===== src/rtl/ppi_event_capture.sv =====
`default_nettype none
// ============================================================================
// Module   : ppi_event_capture
// Purpose  : Captures enabled PPI event pulses into a FIFO readable over PAR.
//            Define PPI_EVENT_CAPTURE_TIMESTAMP_EN to stamp entries [31:16].
// Revision : 1.0 - initial release
// ============================================================================
module ppi_event_capture #(
   parameter int NUM_PPI_CHANNELS      = 16,
   parameter int FIFO_DEPTH            = 8,
   parameter int PAR_AW                = 12,
   parameter int PAR_DW                = 32,
   parameter int PAR_WW                = 4,
   parameter int ID_EVENT_CAPTURE_BASE = 'h000
) (
   input  logic                        ckPar,
   input  logic                        arstPar,
   input  logic [NUM_PPI_CHANNELS-1:0] ppiBusProducer,
   input  logic [PAR_AW-1:0]           parAddr,
   input  logic [PAR_DW-1:0]           parDo,
   input  logic                        parRe,
   input  logic [PAR_WW-1:0]           parWe,
   output logic [PAR_DW-1:0]           parDi,
   output logic                        parDiSelect,
   output logic                        irqEventCapture
);

   localparam int c_PTR_W = (FIFO_DEPTH > 1) ? $clog2(FIFO_DEPTH) : 1;
   localparam int c_CNT_W = $clog2(FIFO_DEPTH + 1);

   localparam logic [PAR_AW-1:0] c_ADDR_DATA   = PAR_AW'(ID_EVENT_CAPTURE_BASE + 'h000);
   localparam logic [PAR_AW-1:0] c_ADDR_STATUS = PAR_AW'(ID_EVENT_CAPTURE_BASE + 'h004);
   localparam logic [PAR_AW-1:0] c_ADDR_CHEN   = PAR_AW'(ID_EVENT_CAPTURE_BASE + 'h008);
   localparam logic [PAR_AW-1:0] c_ADDR_CLEAR  = PAR_AW'(ID_EVENT_CAPTURE_BASE + 'h00C);
   localparam logic [PAR_AW-1:0] c_ADDR_INTEN  = PAR_AW'(ID_EVENT_CAPTURE_BASE + 'h010);

   logic [NUM_PPI_CHANNELS-1:0] r_pending;
   logic [NUM_PPI_CHANNELS-1:0] r_chen;
   logic                        r_inten;
   logic                        r_overflow;
   logic                        r_merged;
   logic                        r_irq;
   logic [c_PTR_W-1:0]          r_wr_ptr;
   logic [c_PTR_W-1:0]          r_rd_ptr;
   logic [c_CNT_W-1:0]          r_count;
   logic [7:0]                  r_mem_idx [FIFO_DEPTH];

   logic                        w_hit_data, w_hit_status, w_hit_chen, w_hit_clear, w_hit_inten;
   logic                        w_wr, w_pop, w_flush, w_clr_flags;
   logic                        w_empty, w_full;
   logic                        w_push_vld, w_fire, w_drop, w_merge;
   logic [7:0]                  w_push_idx;
   logic [NUM_PPI_CHANNELS-1:0] w_push_oh;
   logic [NUM_PPI_CHANNELS-1:0] w_pulse;
   logic [NUM_PPI_CHANNELS-1:0] w_chen_nxt;
   logic [15:0]                 w_head_ts;
   logic [15:0]                 w_push_ts;
   logic [31:0]                 w_rdata;

   assign w_hit_data   = (parAddr == c_ADDR_DATA);
   assign w_hit_status = (parAddr == c_ADDR_STATUS);
   assign w_hit_chen   = (parAddr == c_ADDR_CHEN);
   assign w_hit_clear  = (parAddr == c_ADDR_CLEAR);
   assign w_hit_inten  = (parAddr == c_ADDR_INTEN);

   assign w_empty     = (r_count == '0);
   assign w_full      = (r_count == c_CNT_W'(FIFO_DEPTH));
   assign w_wr        = |parWe;
   assign w_pop       = parRe & w_hit_data & ~w_empty;
   assign w_flush     = w_wr & w_hit_clear & parWe[0] & parDo[0];
   assign w_clr_flags = w_wr & w_hit_clear & parWe[0] & parDo[1];

   // Lowest-index pending channel wins the single push slot this cycle
   always_comb begin
      w_push_idx = '0;
      w_push_oh  = '0;
      for (int i = NUM_PPI_CHANNELS - 1; i >= 0; i--) begin
         if (r_pending[i]) begin
            w_push_idx   = 8'(i);
            w_push_oh    = '0;
            w_push_oh[i] = 1'b1;
         end
      end
   end

   assign w_push_vld = |r_pending;
   assign w_fire     = w_push_vld & (~w_full | w_pop) & ~w_flush;
   assign w_drop     = w_push_vld & w_full & ~w_pop & ~w_flush;
   assign w_pulse    = ppiBusProducer & r_chen;
   assign w_merge    = |(w_pulse & r_pending & ~w_push_oh);

   always_comb begin
      w_chen_nxt = r_chen;
      for (int i = 0; i < NUM_PPI_CHANNELS; i++) begin
         if (parWe[i/8]) begin
            w_chen_nxt[i] = parDo[i];
         end
      end
   end

`ifdef PPI_EVENT_CAPTURE_TIMESTAMP_EN
   logic [15:0] r_ts;
   logic [15:0] r_mem_ts [FIFO_DEPTH];

   always_ff @(posedge ckPar or negedge arstPar) begin
      if (!arstPar) begin
         r_ts <= '0;
      end else begin
         r_ts <= r_ts + 16'd1;
      end
   end

   always_ff @(posedge ckPar) begin
      if (w_fire) begin
         r_mem_ts[r_wr_ptr] <= w_push_ts;
      end
   end

   assign w_push_ts = r_ts;
   assign w_head_ts = r_mem_ts[r_rd_ptr];
`else
   assign w_push_ts = 16'd0;
   assign w_head_ts = w_push_ts;
`endif

   always_ff @(posedge ckPar) begin
      if (w_fire) begin
         r_mem_idx[r_wr_ptr] <= w_push_idx;
      end
   end

   always_ff @(posedge ckPar or negedge arstPar) begin
      if (!arstPar) begin
         r_pending  <= '0;
         r_chen     <= '0;
         r_inten    <= 1'b0;
         r_overflow <= 1'b0;
         r_merged   <= 1'b0;
         r_irq      <= 1'b0;
         r_wr_ptr   <= '0;
         r_rd_ptr   <= '0;
         r_count    <= '0;
      end else begin
         r_irq <= r_inten & ~w_empty;

         if (w_wr & w_hit_chen) begin
            r_chen <= w_chen_nxt;
         end
         if (w_wr & w_hit_inten & parWe[0]) begin
            r_inten <= parDo[0];
         end

         if (w_flush) begin
            r_pending <= '0;
            r_wr_ptr  <= '0;
            r_rd_ptr  <= '0;
            r_count   <= '0;
         end else begin
            r_pending <= (r_pending & ~w_push_oh) | w_pulse;
            if (w_fire) begin
               r_wr_ptr <= r_wr_ptr + c_PTR_W'(1);
            end
            if (w_pop) begin
               r_rd_ptr <= r_rd_ptr + c_PTR_W'(1);
            end
            r_count <= r_count + c_CNT_W'(w_fire) - c_CNT_W'(w_pop);
         end

         // A same-cycle flag clear takes priority over a new flag event
         if (w_clr_flags) begin
            r_overflow <= 1'b0;
            r_merged   <= 1'b0;
         end else begin
            r_overflow <= r_overflow | w_drop;
            r_merged   <= r_merged | (w_merge & ~w_flush);
         end
      end
   end

   always_comb begin
      w_rdata = '0;
      if (parRe) begin
         if (w_hit_data && !w_empty) begin
            w_rdata = {w_head_ts, 1'b1, 7'b0, r_mem_idx[r_rd_ptr]};
         end else if (w_hit_status) begin
            w_rdata = {20'b0, r_merged, r_overflow, w_full, w_empty, 8'(r_count)};
         end else if (w_hit_chen) begin
            w_rdata = 32'(r_chen);
         end else if (w_hit_inten) begin
            w_rdata = {31'b0, r_inten};
         end
      end
   end

   assign parDi           = PAR_DW'(w_rdata);
   assign parDiSelect     = parRe & (w_hit_data | w_hit_status | w_hit_chen | w_hit_clear | w_hit_inten);
   assign irqEventCapture = r_irq;

endmodule
`default_nettype wire

===== config.mk =====
export PLATFORM = ihp-sg13g2
export DESIGN_NAME = ppi_event_capture
export DESIGN_NICKNAME = d
export VERILOG_FILES = /design/src/rtl/ppi_event_capture.sv
export SDC_FILE = /design/constraint.sdc
export NUM_CORES = 1
export LEC_CHECK = 0
export BUFFER_PORTS_ARGS = -buffer_cell sg13g2_buf_4
export CAP_MARGIN = 20
export CORE_ASPECT_RATIO = 0.8
export CORE_MARGIN = 20
export CORE_UTILIZATION = 50
export CTS_CLUSTER_SIZE = 8
export DETAILED_ROUTE_END_ITERATION = 8
export PLACE_DENSITY_LB_ADDON = 0.15
export SLEW_MARGIN = 5
export SYNTH_ARGS = -nofsm -noshare
export SYNTH_HDL_FRONTEND = slang
export SYNTH_SLANG_ARGS = --single-unit

===== constraint.sdc =====
create_clock -name ckPar -period 2.1 [get_ports ckPar]
set_input_delay 0.42 -clock ckPar [delete_from_list [all_inputs] [get_ports ckPar]]
set_output_delay 0.42 -clock ckPar [all_outputs]
set_load 0.05 [all_outputs]

# --- Word-level counts from Yosys, hierarchy flattened ---
# Memories as Yosys holds them, arrays and structs flattened.
# Cells that the tools add are included.
op_classes:
  eq_ne: 5
  addsub: 4
  n_mux: 47
  n_reduce_logical: 11
  n_bitwise: 34
op_table:
  columns: ["cell", "count"]
  rows:
  - ["two-way mux 16 bit", 21]
  - ["two-way mux 8 bit", 14]
  - ["AND 16 bit", 4]
  - ["OR reduction 16 bit", 2]
  - ["== test 12 x 4 -> 1 bit, second input constant", 2]
  - ["AND 1 bit", 17]
  - ["NOT 16 bit", 1]
  - ["bitwise OR 16 bit", 1]
  - ["== test 12 x 3 -> 1 bit, second input constant", 1]
  - ["== test 12 x 5 -> 1 bit, second input constant", 1]
  - ["logical NOT 12 bit", 1]
  - ["two-way mux 3 bit", 4]
  - ["two-way mux 4 bit", 3]
  - ["bitwise OR 1 bit", 7]
  - ["adder 3 x 1 -> 3 bit, second input constant", 2]
  - ["two-way mux 1 bit", 5]
  - ["adder 4 x 1 -> 4 bit", 1]
  - ["== test 4 bit, second input constant", 1]
  - ["logical NOT 4 bit", 1]
  - ["NOT 1 bit", 4]
  - ["AND reduction 2 bit", 2]
  - ["nonzero test 2 bit", 2]
  - ["OR reduction 4 bit", 1]
  - ["subtractor 4 x 1 -> 4 bit", 1]
  - ["other kinds (2)", 2]
totals:
  n_memories: 1
  regBits: 46
  out_inout_bits: 34
  mem_bits_rw: 64
  input_bits: 67
mem_list:
  columns: ["memory", "depth", "width", "read_ports", "rd_ports_with_merged_regs", "wr", "line", "rtl"]
  rows:
  - ["r_mem_idx", 8, 8, 1, 0, 1, "46", "logic [7:0] r_mem_idx [FIFO_DEPTH];"]

# --- Longest topological paths before layout ---
# Gate-level depths: netlist of run 1.
depth:
  ltp_word: 22
  depth_mapped: 9

# --- Worst setup path before layout of run 1 ---
# No wires, ideal clock.
synth_path:
  path_type: "input to output"
  start: "in parAddr[7]"
  end: "out parDi[10]"
  path_buffers: 2
  slack_ns: 0.216
  stages: 5
  required_ns: 1.680
  arrival_time_ns: 1.464
  cell_sequence: "nor4_2 > nand4_1 > buf_4 > buf_1 > nor3_1"
synth_between:
  elab_chain_cells: 5
  word_cells_on_any_way: 8
  cone_classes: "eq/ne (2); mux (4); reduce/logical (2)"
synth_lines:
  columns: ["item", "line", "rtl"]
  rows:
  - ["start: declaration", "19", "input logic [PAR_AW-1:0] parAddr,"]
  - ["== test 12 x 4 -> 1 bit", "62", "assign w_hit_chen = (parAddr == c_ADDR_CHEN);"]
  - ["two-way mux 16 bit", "187", "end else if (w_hit_chen) begin"]
  - ["two-way mux 16 bit", "185", "end else if (w_hit_status) begin"]
  - ["two-way mux 16 bit (*)", "183", "if (w_hit_data && !w_empty) begin"]
  - ["two-way mux 16 bit (*)", "182", "if (parRe) begin"]
  - ["end: declaration", "23", "output logic [PAR_DW-1:0] parDi,"]
# Mark *: on every way between the ends. The rest lies on a longest branch, timed or not.

# --- Worst setup path in the final report of run 1 ---
layout_path:
  start: "reg r_rd_ptr[0]"
  end: "out parDi[1]"
layout_between:
  elab_chain_cells: 3
layout_lines:
  columns: ["item", "line", "rtl"]
  rows:
  - ["start: declaration", "44", "logic [c_PTR_W-1:0] r_rd_ptr;"]
  - ["start signal: assignment", "164", "r_rd_ptr <= r_rd_ptr + c_PTR_W'(1);"]
  - ["memory read (8 x 8 bit)", null, null]
  - ["two-way mux 16 bit", "183", null]
  - ["two-way mux 16 bit", "182", null]
# Every way passes these cells.

==> results of run 1 <==
## per-layer routing
layer / vias to the layer above / global-route usage / wire length [um]
Metal1: 1757 / - / -
Metal5: - / 0 / 0
Metal4: 0 / 0 / 401
Metal3: 88 / 0.139 / 7920
Metal2: 1571 / 0.190 / 8050
## worst max-delay path by stage
stage               slack (ns)        end                     from
finish                    0.12   parDi[1]  r_rd_ptr[0]$_DFFE_PN0P_
global route              0.03   parDi[1]  r_rd_ptr[0]$_DFFE_PN0P_
global placement          0.21   parDi[3]               parAddr[7]
CTS                       0.09   parDi[1]  r_rd_ptr[0]$_DFFE_PN0P_
floorplan                 0.22  parDi[10]               parAddr[7]
detailed placement        0.19   parDi[8]               parAddr[7]
## cells in the mapped netlist
master           instances  area [um2]
sg13g2_mux4_1            8         305
sg13g2_nor2_1           44         319
sg13g2_or4_1             1        14.5
sg13g2_nor2b_1           7        63.5
sg13g2_tiehi             1        7.26
sg13g2_a21oi_2           4        58.1
sg13g2_nand2b_1          5        45.4
sg13g2_tielo             1        7.26
sg13g2_nand2_2           6        65.3
sg13g2_inv_4             1        10.9
sg13g2_and3_1            5        63.5
sg13g2_a22oi_1          21         228
sg13g2_nor3_1           10        90.7
sg13g2_nand3b_1          3        38.1
sg13g2_buf_8             8         189
sg13g2_buf_1            27         196
sg13g2_nand3_1          11        99.8
sg13g2_buf_2             6        54.4
sg13g2_and2_1            9        81.6
sg13g2_nor4_1            6        65.3
sg13g2_or2_1             4        36.3
sg13g2_a221oi_1          2        29.0
sg13g2_and4_1            3        43.5
sg13g2_and4_2            1        16.3
sg13g2_inv_1             7        38.1
sg13g2_mux2_1           53         962
sg13g2_nand2_1          15         109
sg13g2_xnor2_1           5        72.6
sg13g2_a21oi_1          15         136
sg13g2_buf_4            12         174
sg13g2_nand4_1          20         218
sg13g2_dfrbpq_1         78        3820
sg13g2_a21o_1            2        25.4
sg13g2_xor2_1            5        72.6
sg13g2_o21ai_1          14         127
sg13g2_nor3_2            2        32.7
sg13g2_nor4_2            7         152
## worst max-delay path, delay by kind of cell (launching register included)
kind	cells	cell delay (ns)
AND/OR/NAND/NOR	1	0.05
buffers and inverters	2	0.41
AO/OA/AOI/OAI	1	0.09
multiplexers	2	0.45
flip-flops	1	0.27
## cell families after synthesis
logic type	count (synthesis)
AOI/OAI and AO/OA	58
other	2
DFF	78
muxes	61
buffers and inverters	61
xor gates and xnor gates	10
and+or+nand+nor	159
## registers in the layout, indices dropped and copies added, names as in the netlist
signal / flops
irqEventCapture: 1
r_chen: 16
r_count: 4
r_inten: 1
r_mem_idx: 32
r_merged: 1
r_overflow: 1
r_pending: 16
r_rd_ptr: 3
r_wr_ptr: 3
## area by class of cell
cell class,instances,area (um2),share of cell area
multi-input combinational,288,3570,0.366
clock buffer,17,749,0.0768
inverter,8,49.0,0.00502
sequential,78,3820,0.392
timing repair buffer,98,1200,0.124
tie,48,348,0.0357
clock inverter,2,10.9,0.00112
## placed cells by master (no fill, tap or decap), types with 14 or more instances in the layout
| cell type | count |
|---|---|
| sg13g2_nand2_1 | 15 |
| sg13g2_tiehi | 32 |
| sg13g2_buf_16 | 16 |
| sg13g2_tielo | 16 |
| sg13g2_o21ai_1 | 14 |
| sg13g2_buf_1 | 27 |
| sg13g2_nand4_1 | 20 |
| sg13g2_a22oi_1 | 21 |
| sg13g2_a21oi_1 | 15 |
| sg13g2_mux2_1 | 53 |
| sg13g2_nor2_1 | 44 |
| sg13g2_buf_4 | 67 |
| sg13g2_dfrbpq_1 | 78 |
## power by group through the flow
stage          clock network (uW)  registers, uW  logic, uW
3_3_place_gp                    0           2120        229
6_report                     1630           2100        243
5_1_grt                      1710           2110        263
4_1_cts                      1650           2100        238
2_1_floorplan                   0           2080        232
3_5_place_dp                    0           2120        235
## metrics by stage
| stage | utilization | instance area [um2] |
|---|---|---|
| 6_report | 0.628 | 9750 |
| 5_1_grt | 0.628 | 9750 |
| 4_1_cts | 0.628 | 9750 |
| 3_5_place_dp | 0.579 | 8990 |
| 3_3_place_gp | 0.579 | 8990 |
| 2_1_floorplan | - | 8400 |
==> results.txt, run 1 <==
The run finished, with violations left. The checks that failed: fanout limit. The flow inserted 0 tap cells.

Total power density per cell area: 407 mW/mm2. Derived from the worst setup path, the maximum achievable clock frequency is 0.504 GHz. After floorplanning, the core was sized to cover 0.0155 mm2. The final clock period utilization by the worst path is 0.944, and the length of the first detailed-routing pass in iterations is 4. The fraction of power consumed by the clock network is 0.410. Detailed routing inserted a total of 3416 vias. Area fraction in and, or, nand and nor cells after synthesis: 0.193. Counting along the longest clock path gives a buffer depth of 2. The repair_antennas step left the layout with diodes totalling 0. The final layout contains 606 nets.

The maximum ir drop on the vdd rail was 4.94 mV. The clock net in this run drives a total of 78 sinks. The internal power summed over all cells was 3290 uW. The proportion of synthesized chip area in sequential cells was 0.474. The initial antenna violation count was 0; the maximum fanout along the worst path was 7. For the setup slack of the critical path after layout, the log shows 0.117 ns. At the placement stage, the worst setup path has a slack of 0.191 ns. After synthesis, the netlist uses 37 different library cells. The total of buffers placed on input and output ports came out at 66. The compound-gate portion of the synthesized area is 0.0748. The number of standard cells in the final layout excluding fillers was 539; the relative area change from synthesis to final layout was 20.9%.

The fraction of synthesized area in multiplexers works out to 0.157. Clock latency on the worst-skew pair, taken at its later pin, is 0.30 ns. The first global-routing pass estimated 25300 um of wire.

The XOR/XNOR share of the synthesized area was 0.0180; the fraction of power consumed by sequential logic was 0.529. The via density per instance was 6.34. Along the worst hold path, the cell count comes to 2.

Summed over all nets, the half-perimeter wirelength after detailed placement is 13000 um. Yosys synthesis warning count: 1. The tool flagged a number of max-cap violations equal to 0. The floorplan step defined a die boundary enclosing 0.0280 mm2.

The horizontal extent of the die was 182 um; the y dimension of the die was 154 um. TritonCTS built the clock tree. The logs give 3537 for the number of global-route vias before repair and 0 for the post-CTS setup buffer count. The share of post-route cells with drive strength above 1 is 0.202, and the all-layer global routing usage is 0.0808.

The peak per-stage delay on the critical path is 0.31 ns, and the total of cells resized after clock tree synthesis is 0. The floorplan has 29 rows. The clock tree synthesis step divided the H-tree into 4 levels. The max-slew headroom at the worst pin was 0.806.

The tools report the root cell of the clock tree as sg13g2_buf_8. Setup violations remaining at the end of the flow were counted as 0. The reg-to-reg startpoint was r_pending[0]$_DFF_PN0_.

The actual transition at the worst max-transition pin was 0.486 ns. The combinational share of power was 0.061; the number of max-fanout violations in the final report was 1. Adding up every negative setup slack in the final design gives 0 ns.

At the end of routability-driven placement, the weighted congestion stood at 0.520. The run gives 0 as the number of hold violations in the final report. The run gives 0.00807 mm2 as the netlist area before placement. The endpoint identified for the worst register-to-register timing path is r_merged$_DFF_PN0_. Largest family of logic cells by synthesized area: simple AND/OR/NAND/NOR gates. The count of hold-fix buffers inserted at cts is 0, and the initial core utilization is 0.520. The post-synthesis sequential element count is 78.

The post-route worst hold slack is 0.288 ns. The min-delay analysis places its worst path in the category register to register. Synthesis produced a netlist whose cell count is 429. The slowest cell on the critical path was sg13g2_mux4_1. Nature of the critical path endpoint: an output port. After detailed routing, the number of remaining DRC violations is 0. The worst setup path is launched from a register. Measured in cells, the most critical reg-to-reg path has a length of 8.

Traced cell by cell, the critical path runs through buf_1, mux4_1, mux2_1, a21oi_1, nor2_1, buf_4. The layout has 762 filler cells. The aggregate routed wire length is 16400 um, and the post-layout minimum cycle time is 1.98 ns. Total overflow reported by the global router: 0.

Entering global routing, the biggest net connects 17 pins. During I/O placement, the number of pins put on the boundary was 101. For the final number of max-transition violations, the log shows 0. For hold timing, the worst endpoint is r_pending[0]$_DFF_PN0_.

Clock-pin slew was measured on the worst setup and hold paths at 0.03 ns. After the first detailed-routing iteration, the DRC count stood at 212. Buffers inserted during clock tree synthesis total 17. The worst endpoint data arrival time was 1.56 ns. The average instance area after synthesis is 18.8 um2, and the post-detailed-route wirelength per cell is 30.4 um. The worst setup path category was register to output port. The fraction of power spent switching nets works out to 0.171. For the final database, setup skew stands at 0.0154 ns. In this run, placement finished with an instance count of 520.

The analysis attributes to net switching a power of 680 uW. The tools report the sum of internal, switching and leakage power as 3970 uW. The required time of the worst setup path is 1.68 ns. The post-detailed-route count of antenna-violating nets came out at 0.

For this design the static power due to leakage is 0.435 uW. Setup repair after global routing left no endpoint under its margin. The worst hold path begins at r_chen[0]$_DFFE_PN0P_.

The run gives 0.40 ns as the register-to-register setup slack.
Power figures use the tool's default switching activity.
==> run 2, diff against run 1 <==
Settings changed: BUFFER_PORTS_ARGS -buffer_cell sg13g2_buf_4 to -buffer_cell sg13g2_buf_2, CORE_ASPECT_RATIO 0.8 to 1.5.
Clock period 2.1 ns to 2.35 ns, I/O delays scaled along.
==> results.txt, run 2 (synthesis gave the netlist of run 1 again) <==
The nature of the critical path endpoint is an output port. For the count of hold-fix buffers inserted at cts, the log shows 0 (unchanged). The share of post-route cells with drive strength above 1 was 0.196 (-0.00600). The worst-case setup slack after placement is 0.152 ns (-0.0384 ns), and the final count of negative-setup-slack endpoints is 0 (unchanged).

In the final layout, the registers with the most flip-flops are r_mem_idx: 32 flops, r_chen: 16 flops, r_pending: 16 flops. Setup repair after global routing left no endpoint under its margin. The all-layer global routing usage was 0.0795 (-0.00134).

The tools report the source-to-sink clock delay at the later pin of the worst-skew pair as 0.29 ns (about the same). The placer congestion estimate was 0.475 (-8.5%). The flip-flop count of the largest register after layout works out to 32 (unchanged). Maximum buffer depth of the clock tree: 2 (unchanged). The tools report the reg-to-reg endpoint as r_count[2]$_DFF_PN0_. The tools report the count of unresolved DRC violations after routing as 0 (unchanged).

The cell class contributing the biggest share of worst-path delay was simple AND/OR/NAND/NOR gates. The actual transition at the worst max-transition pin came out at 0.471 ns (-0.0156 ns). The setup slack of the critical path after layout came out at 0.247 ns (+0.130 ns). More flip-flops sit in one register than any other, and that register is r_mem_idx. The largest net degree at the start of global routing was 17 (unchanged); the number of levels the H-tree was split into was 4 (unchanged). The number of global-route vias before repair came out at 3514 (-0.65%). The logs give 0 ns (unchanged) for the sum of negative setup slack and 1.63 ns (+0.07 ns) for the worst endpoint data arrival time. The initial antenna violation count came out at 0 (unchanged). The post-detailed-route wirelength per cell came out at 30.5 um (+0.55%).

Static timing analysis puts the maximum clock frequency at 0.476 GHz. The clock-pin slew reported for the worst setup and hold paths after clock tree synthesis came out at 0.03 ns (about the same). TritonCTS built the clock tree.

The CTS buffer count is 17 (unchanged). The horizontal extent of the die was 144 um (-21%); the post-CTS setup buffer count was 0 (unchanged). The total number of vias is 3428 (+0.35%), and the total power density per cell area is 378 mW/mm2 (-7.1%). The run gives 78 (unchanged) as the number of sinks handled by clock tree synthesis. The run gives 3520 uW (-11%) as the sum of internal, switching and leakage power. The initial core utilization came out at 0.517 (-0.00272).

The number of nets in the layout is 597 (-1.5%), and the total of cells resized after clock tree synthesis is 0 (unchanged). The well tap count was 0 (unchanged). The number of max-fanout violations in the final report was 1 (unchanged); the first-pass GRT wire length was 24400 um (-3.7%). Class of the tightest hold or removal check: register to register. The standard cell area after detailed placement came out at 0.00855 mm2 (-4.9%). The tools report the launch point of the worst hold path as r_overflow$_DFF_PN0_. The number of cells on the worst reg-to-reg path was 6 (-2). The tools report the startpoint type of the worst setup path as a primary input. The routed design could run at a clock period as short as 2.10 ns.

The library cell used most frequently in the layout, excluding fill and tap cells, is sg13g2_dfrbpq_1. For the max-slew headroom at the worst pin, the log shows 0.812 (+0.00620). For the leakage dissipation, the log shows 0.450 uW (+3.6%). The total of buffers placed on input and output ports was 66 (unchanged). CTS placed an instance of sg13g2_buf_8 at the clock tree root. The tools report the total I/O pin count as 101 (unchanged). The run gives 0.0156 mm2 (+0.53%) as the total core area. Number of hold violations in the final report: 0 (unchanged). The run gives 4 (unchanged) as the length of the first detailed-routing pass in iterations. The logs give 530 (-1.7%) for the number of standard cells in the final layout excluding fillers and 4.37 mV (-12%) for the maximum ir drop on the vdd rail. The run gives 0.0281 mm2 (+0.52%) as the full die area. The count of buffer and inverter cells on the critical path is 2 (unchanged).

The logs give 511 (-1.7%) for the cell count after placement and 0 (unchanged) for the total overflow reported by the global router. The final clock period utilization by the worst path was 0.895; the peak per-stage delay on the critical path was 0.32 ns (about the same). Relative area change from synthesis to final layout: 15.4%. The logs give 0.57 ns (+0.17 ns) for the register-to-register setup slack and 0 (unchanged) for the number of diodes added for antenna fixing. The setup clock skew after layout was 0.00399 ns (-0.0114 ns). The worst hold path terminates at r_overflow$_DFF_PN0_. The run finished, with violations left. The final number of max-transition violations was 0 (unchanged). Post-detailed-route count of antenna-violating nets: 0 (unchanged). The startpoint identified for the worst register-to-register timing path is r_pending[0]$_DFF_PN0_. The run gives 158 (-25%) as the number of DRC violations after detailed-routing iteration 0. The maximum fanout along the worst path came out at 8 (+1).

The via density per instance works out to 6.47 (+2.1%). The top cell types in the final layout, fill and taps aside, are 78 x sg13g2_dfrbpq_1, 66 x sg13g2_buf_2, 53 x sg13g2_mux2_1. The number of inserted filler cells in the final layout is 829 (+8.8%). Slowest cell on the critical path: sg13g2_and4_1. The hold path depth is 2 (unchanged), and the number of maximum-capacitance constraint violations is 0 (unchanged). The required time of the worst setup path is 1.88 ns (+0.20 ns), and the aggregate routed wire length is 16200 um (-1.1%). The post-detailed-placement half-perimeter wirelength is 13000 um (about the same), and the y dimension of the die is 196 um (+27%). The number of placement rows is 40 (+38%).

The checks that failed: fanout limit. The critical path in this run is classified as primary input to output port. Walking the worst path, the cells encountered are buf_2, nor4_2, and4_1, and3_1, nand2_1, nand2_1, buf_2. For the post-layout instance area, the log shows 0.00932 mm2 (-4.5%).
[run 2: cell types whose count changed in the layout (fill, tap and decap cells not counted), sizes merged]
| cell | previous run | this run |
|---|---|---|
| buf | 115 | 106 |
[run 2: through the flow]
stage                      util  hold slack (ns)
after global routing      0.597            0.314
after detailed placement  0.548            0.293
after CTS                 0.597            0.308
final                     0.597            0.303
after floorplan               -            0.258
after global placement    0.548            0.284
[run 2: per-layer routing]
metal   up-vias  routed length, um  track usage
Metal1     1739                  -            -
Metal2     1579               9400        0.221
Metal4        4               1010      0.00671
Metal3      106               5760        0.102
Metal5        -                  6            0
[run 2: area by class of cell]
type	instances	area (um2)	share of cell area
clock buffers	17	749	0.0804
clock inverters	2	10.9	0.00117
inverters	8	49.0	0.00526
multi-input cells	288	3570	0.383
flip-flops and latches	78	3820	0.410
tie cells	48	348	0.0374
repair buffers	89	766	0.0822
[run 2: worst reg2reg max path, stage by stage, from the launching register on]
cell	delay, ns
sg13g2_dfrbpq_1	0.23
sg13g2_nor4_1	0.42
sg13g2_nand4_1	0.52
sg13g2_and3_1	0.21
sg13g2_mux2_1	0.12
sg13g2_xnor2_1	0.10
sg13g2_nor2_1	0.06
[run 2: worst max-delay path by stage]
stage               slack, ns  startpoint  depth (start not counted)                        end
finish                   0.25  parAddr[7]                          7                  parDi[15]
global route             0.15  parAddr[7]                          6                   parDi[8]
CTS                      0.23  parAddr[7]                          6                   parDi[6]
detailed placement       0.15  parAddr[7]                          7  r_mem_idx[3][0]$_DFFE_PP_
global placement         0.24  parAddr[7]                          7  r_mem_idx[3][2]$_DFFE_PP_
floorplan                0.37  parAddr[7]                          5                  parDi[10]
[run 2: where the power goes]
group | switching (uW) | total, uW | internal (uW)
clock | 429 | 1450 | 1020
sequential | 46.9 | 1880 | 1830
combinational | 123 | 197 | 74.5
==> run 3, diff against run 2 <==
Settings changed: BUFFER_PORTS_ARGS -buffer_cell sg13g2_buf_2 to -buffer_cell sg13g2_buf_1.
==> results.txt, run 3 (synthesis gave the netlist of run 1 again) <==
The run finished, with violations left. The checks that failed: fanout limit. The logs give 0 (unchanged) for the count of unresolved DRC violations after routing and 0.449 uW (-0.42%) for the leakage dissipation. The y dimension of the die works out to 196 um (unchanged). Required time of the worst setup path: 1.88 ns (about the same). The tree is rooted in a sg13g2_buf_8.

For the maximum ir drop on the vdd rail, the log shows 4.03 mV (-7.6%). The relative area change from synthesis to final layout was 14.5%; the length of the first detailed-routing pass in iterations was 4 (unchanged). The tools report the well tap count as 0 (unchanged). For the placer congestion estimate, the log shows 0.473 (-0.55%). The path with the worst hold slack has its endpoint at irqEventCapture$_DFF_PN0_. The via density per instance is 6.30 (-2.5%).

The highest layer touched by signal routing is Metal5. The hold path depth was 1 (-1). The library cell used most frequently in the layout, excluding fill and tap cells, is sg13g2_buf_1.

TritonCTS built the clock tree. Maximum fanout along the worst path: 7 (-1). The fraction of the core area covered by cells at the end of the flow came out at 0.592 (-0.00477).

STA classifies the critical path startpoint as a register. The flip-flop count of the largest register after layout was 32 (unchanged); the share of post-route cells with drive strength above 1 was 0.0728 (-0.123). The total of cells resized after clock tree synthesis is 0 (unchanged). Class of the tightest hold or removal check: register to register. Number of placement rows: 40 (unchanged). The run gives 0 (unchanged) as the count of hold-fix buffers inserted at cts. The largest net degree at the start of global routing came out at 17 (unchanged).

The post-layout minimum cycle time works out to 2.07 ns (-0.0302 ns). The slowest cell on the critical path was sg13g2_dfrbpq_1. The post-detailed-route wirelength per cell was 29.5 um (-3.3%); the post-detailed-placement half-perimeter wirelength was 12800 um (-1.6%).

The maximum buffer depth of the clock tree came out at 2 (unchanged). In this run the most critical hold path is launched from r_inten$_DFFE_PN0P_. The maximum frequency from static timing analysis was 0.482 GHz (+1.5%). The sum of internal, switching and leakage power came out at 3500 uW (-0.62%).

The all-layer global routing usage is 0.0785 (-0.000967). The logs give 0 (unchanged) for the post-detailed-route count of antenna-violating nets and 176 (+11%) for the number of DRC violations after detailed-routing iteration 0. In the layout the commonest cells are 94 x sg13g2_buf_1, 78 x sg13g2_dfrbpq_1, 53 x sg13g2_mux2_1. The length of routed Metal3 wiring was 5740 um (-0.36%). The number of max-fanout violations in the final report was 1 (unchanged); the worst endpoint data arrival time was 1.60 ns (-0.03 ns). The sum of negative setup slack is 0 ns (unchanged), and the actual transition at the worst max-transition pin is 0.516 ns (+0.0459 ns). The number of hold violations in the final report is 0 (unchanged), and the setup slack of the critical path after layout is 0.277 ns (+0.0302 ns). The total I/O pin count is 101 (unchanged), and the final clock period utilization by the worst path is 0.882 (-0.0129).

The initial antenna violation count is 0 (unchanged). Setup repair after global routing left no endpoint under its margin. The number of inserted filler cells in the final layout was 839 (+1.2%).

The logs give 0.794 (-0.0183) for the max-slew headroom at the worst pin and 0 (unchanged) for the final number of max-transition violations. The number of maximum-capacitance constraint violations was 0 (unchanged). The critical path in this run is classified as register to output port. The first-pass GRT wire length was 24200 um (-0.47%). The number of cells on the worst reg-to-reg path was 6 (unchanged); the initial core utilization was 0.517 (unchanged). The run gives 0.29 ns (about the same) as the source-to-sink clock delay at the later pin of the worst-skew pair.

For the number of diodes added for antenna fixing, the log shows 0 (unchanged). The horizontal extent of the die works out to 144 um (unchanged). The register-to-register setup slack was 0.57 ns (about the same). The clock-pin slew reported for the worst setup and hold paths after clock tree synthesis was 0.03 ns (about the same). The peak per-stage delay on the critical path is 0.40 ns (+0.08 ns), and the sum of routed wire segments on Metal2 is 9240 um (-1.7%). For the total number of vias, the log shows 3379 (-1.4%). The nature of the critical path endpoint is an output port. The largest registers in the layout are r_mem_idx: 32 flops, r_chen: 16 flops, r_pending: 16 flops. The register name with the most flops is r_mem_idx. The total of buffers placed on input and output ports was 66 (unchanged); the full die area was 0.0281 mm2 (unchanged).

The signal on the critical path passes through mux4_1, nand2b_1, a21oi_1, a221oi_1, nor3_1, buf_1. The Metal4 routed wirelength was 842 um (-17%); the number of global-route vias before repair was 3493 (-0.60%). Reg-to-reg startpoint: r_pending[0]$_DFF_PN0_. The total overflow reported by the global router was 0 (unchanged); the post-CTS setup buffer count was 0 (unchanged). The worst-case setup slack after placement was 0.243 ns (+0.0902 ns).

The cell count after placement was 517 (+1.2%). The tools report the CTS buffer count as 17 (unchanged). Number of nets in the layout: 603 (+1.0%). The logs give 4 (unchanged) for the number of levels the H-tree was split into and 0.00645 ns (+0.00246 ns) for the setup clock skew after layout. The number of standard cells in the final layout excluding fillers is 536 (+1.1%). The aggregate routed wire length was 15800 um (-2.2%). For the total core area, the log shows 0.0156 mm2 (unchanged).

The total power density per cell area is 379 mW/mm2 (+0.18%). The reg-to-reg endpoint is r_count[2]$_DFF_PN0_. The final count of negative-setup-slack endpoints is 0 (unchanged). The run gives 78 (unchanged) as the number of sinks handled by clock tree synthesis.
[run 3: where the power goes]
group          switching [uW]  internal, uW
clock network             418          1020
registers                47.2          1830
logic                     119          66.8
total                     585          2920
[run 3: final cells by class]
type / instances / area, um2 / area share
timing repair buffer: 95 / 691 / 0.0748
clock buffer: 17 / 749 / 0.0811
multi-input combinational: 288 / 3570 / 0.386
clock inverter: 2 / 10.9 / 0.00118
sequential: 78 / 3820 / 0.414
inverter: 8 / 49.0 / 0.00530
tie: 48 / 348 / 0.0377
[run 3: through the flow]
step	hold WS [ns]	cell area, um2
floorplan	0.258	8400
global placement	0.286	8480
detailed placement	0.298	8480
CTS	0.300	9240
global route	0.303	9240
finish	0.304	9240
[run 3: worst max path at each step]
stage | slack, ns | cells after the start | start | endpoint
2_1_floorplan | 0.37 | 5 | parAddr[7] | parDi[10]
3_3_place_gp | 0.27 | 6 | parAddr[7] | parDi[6]
3_5_place_dp | 0.24 | 6 | parAddr[7] | parDi[7]
4_1_cts | 0.24 | 6 | parAddr[7] | parDi[7]
5_1_grt | 0.17 | 7 | parAddr[7] | parDi[15]
6_report | 0.28 | 6 | r_rd_ptr[0]$_DFFE_PN0P_ | parDi[3]
[run 3: critical path, delay by kind of cell, from the launching register on]
kind | cells | cell delay [ns]
AO/OA/AOI/OAI | 2 | 0.17
buffers and inverters | 1 | 0.25
flip-flops | 1 | 0.40
AND/OR/NAND/NOR | 2 | 0.23
multiplexers | 1 | 0.25
[run 3: layer usage]
layer | vias up | global-route usage
Metal4 | 4 | 0.00687
Metal5 | - | 0
Metal3 | 88 | 0.103
Metal2 | 1528 | 0.216
Metal1 | 1759 | -
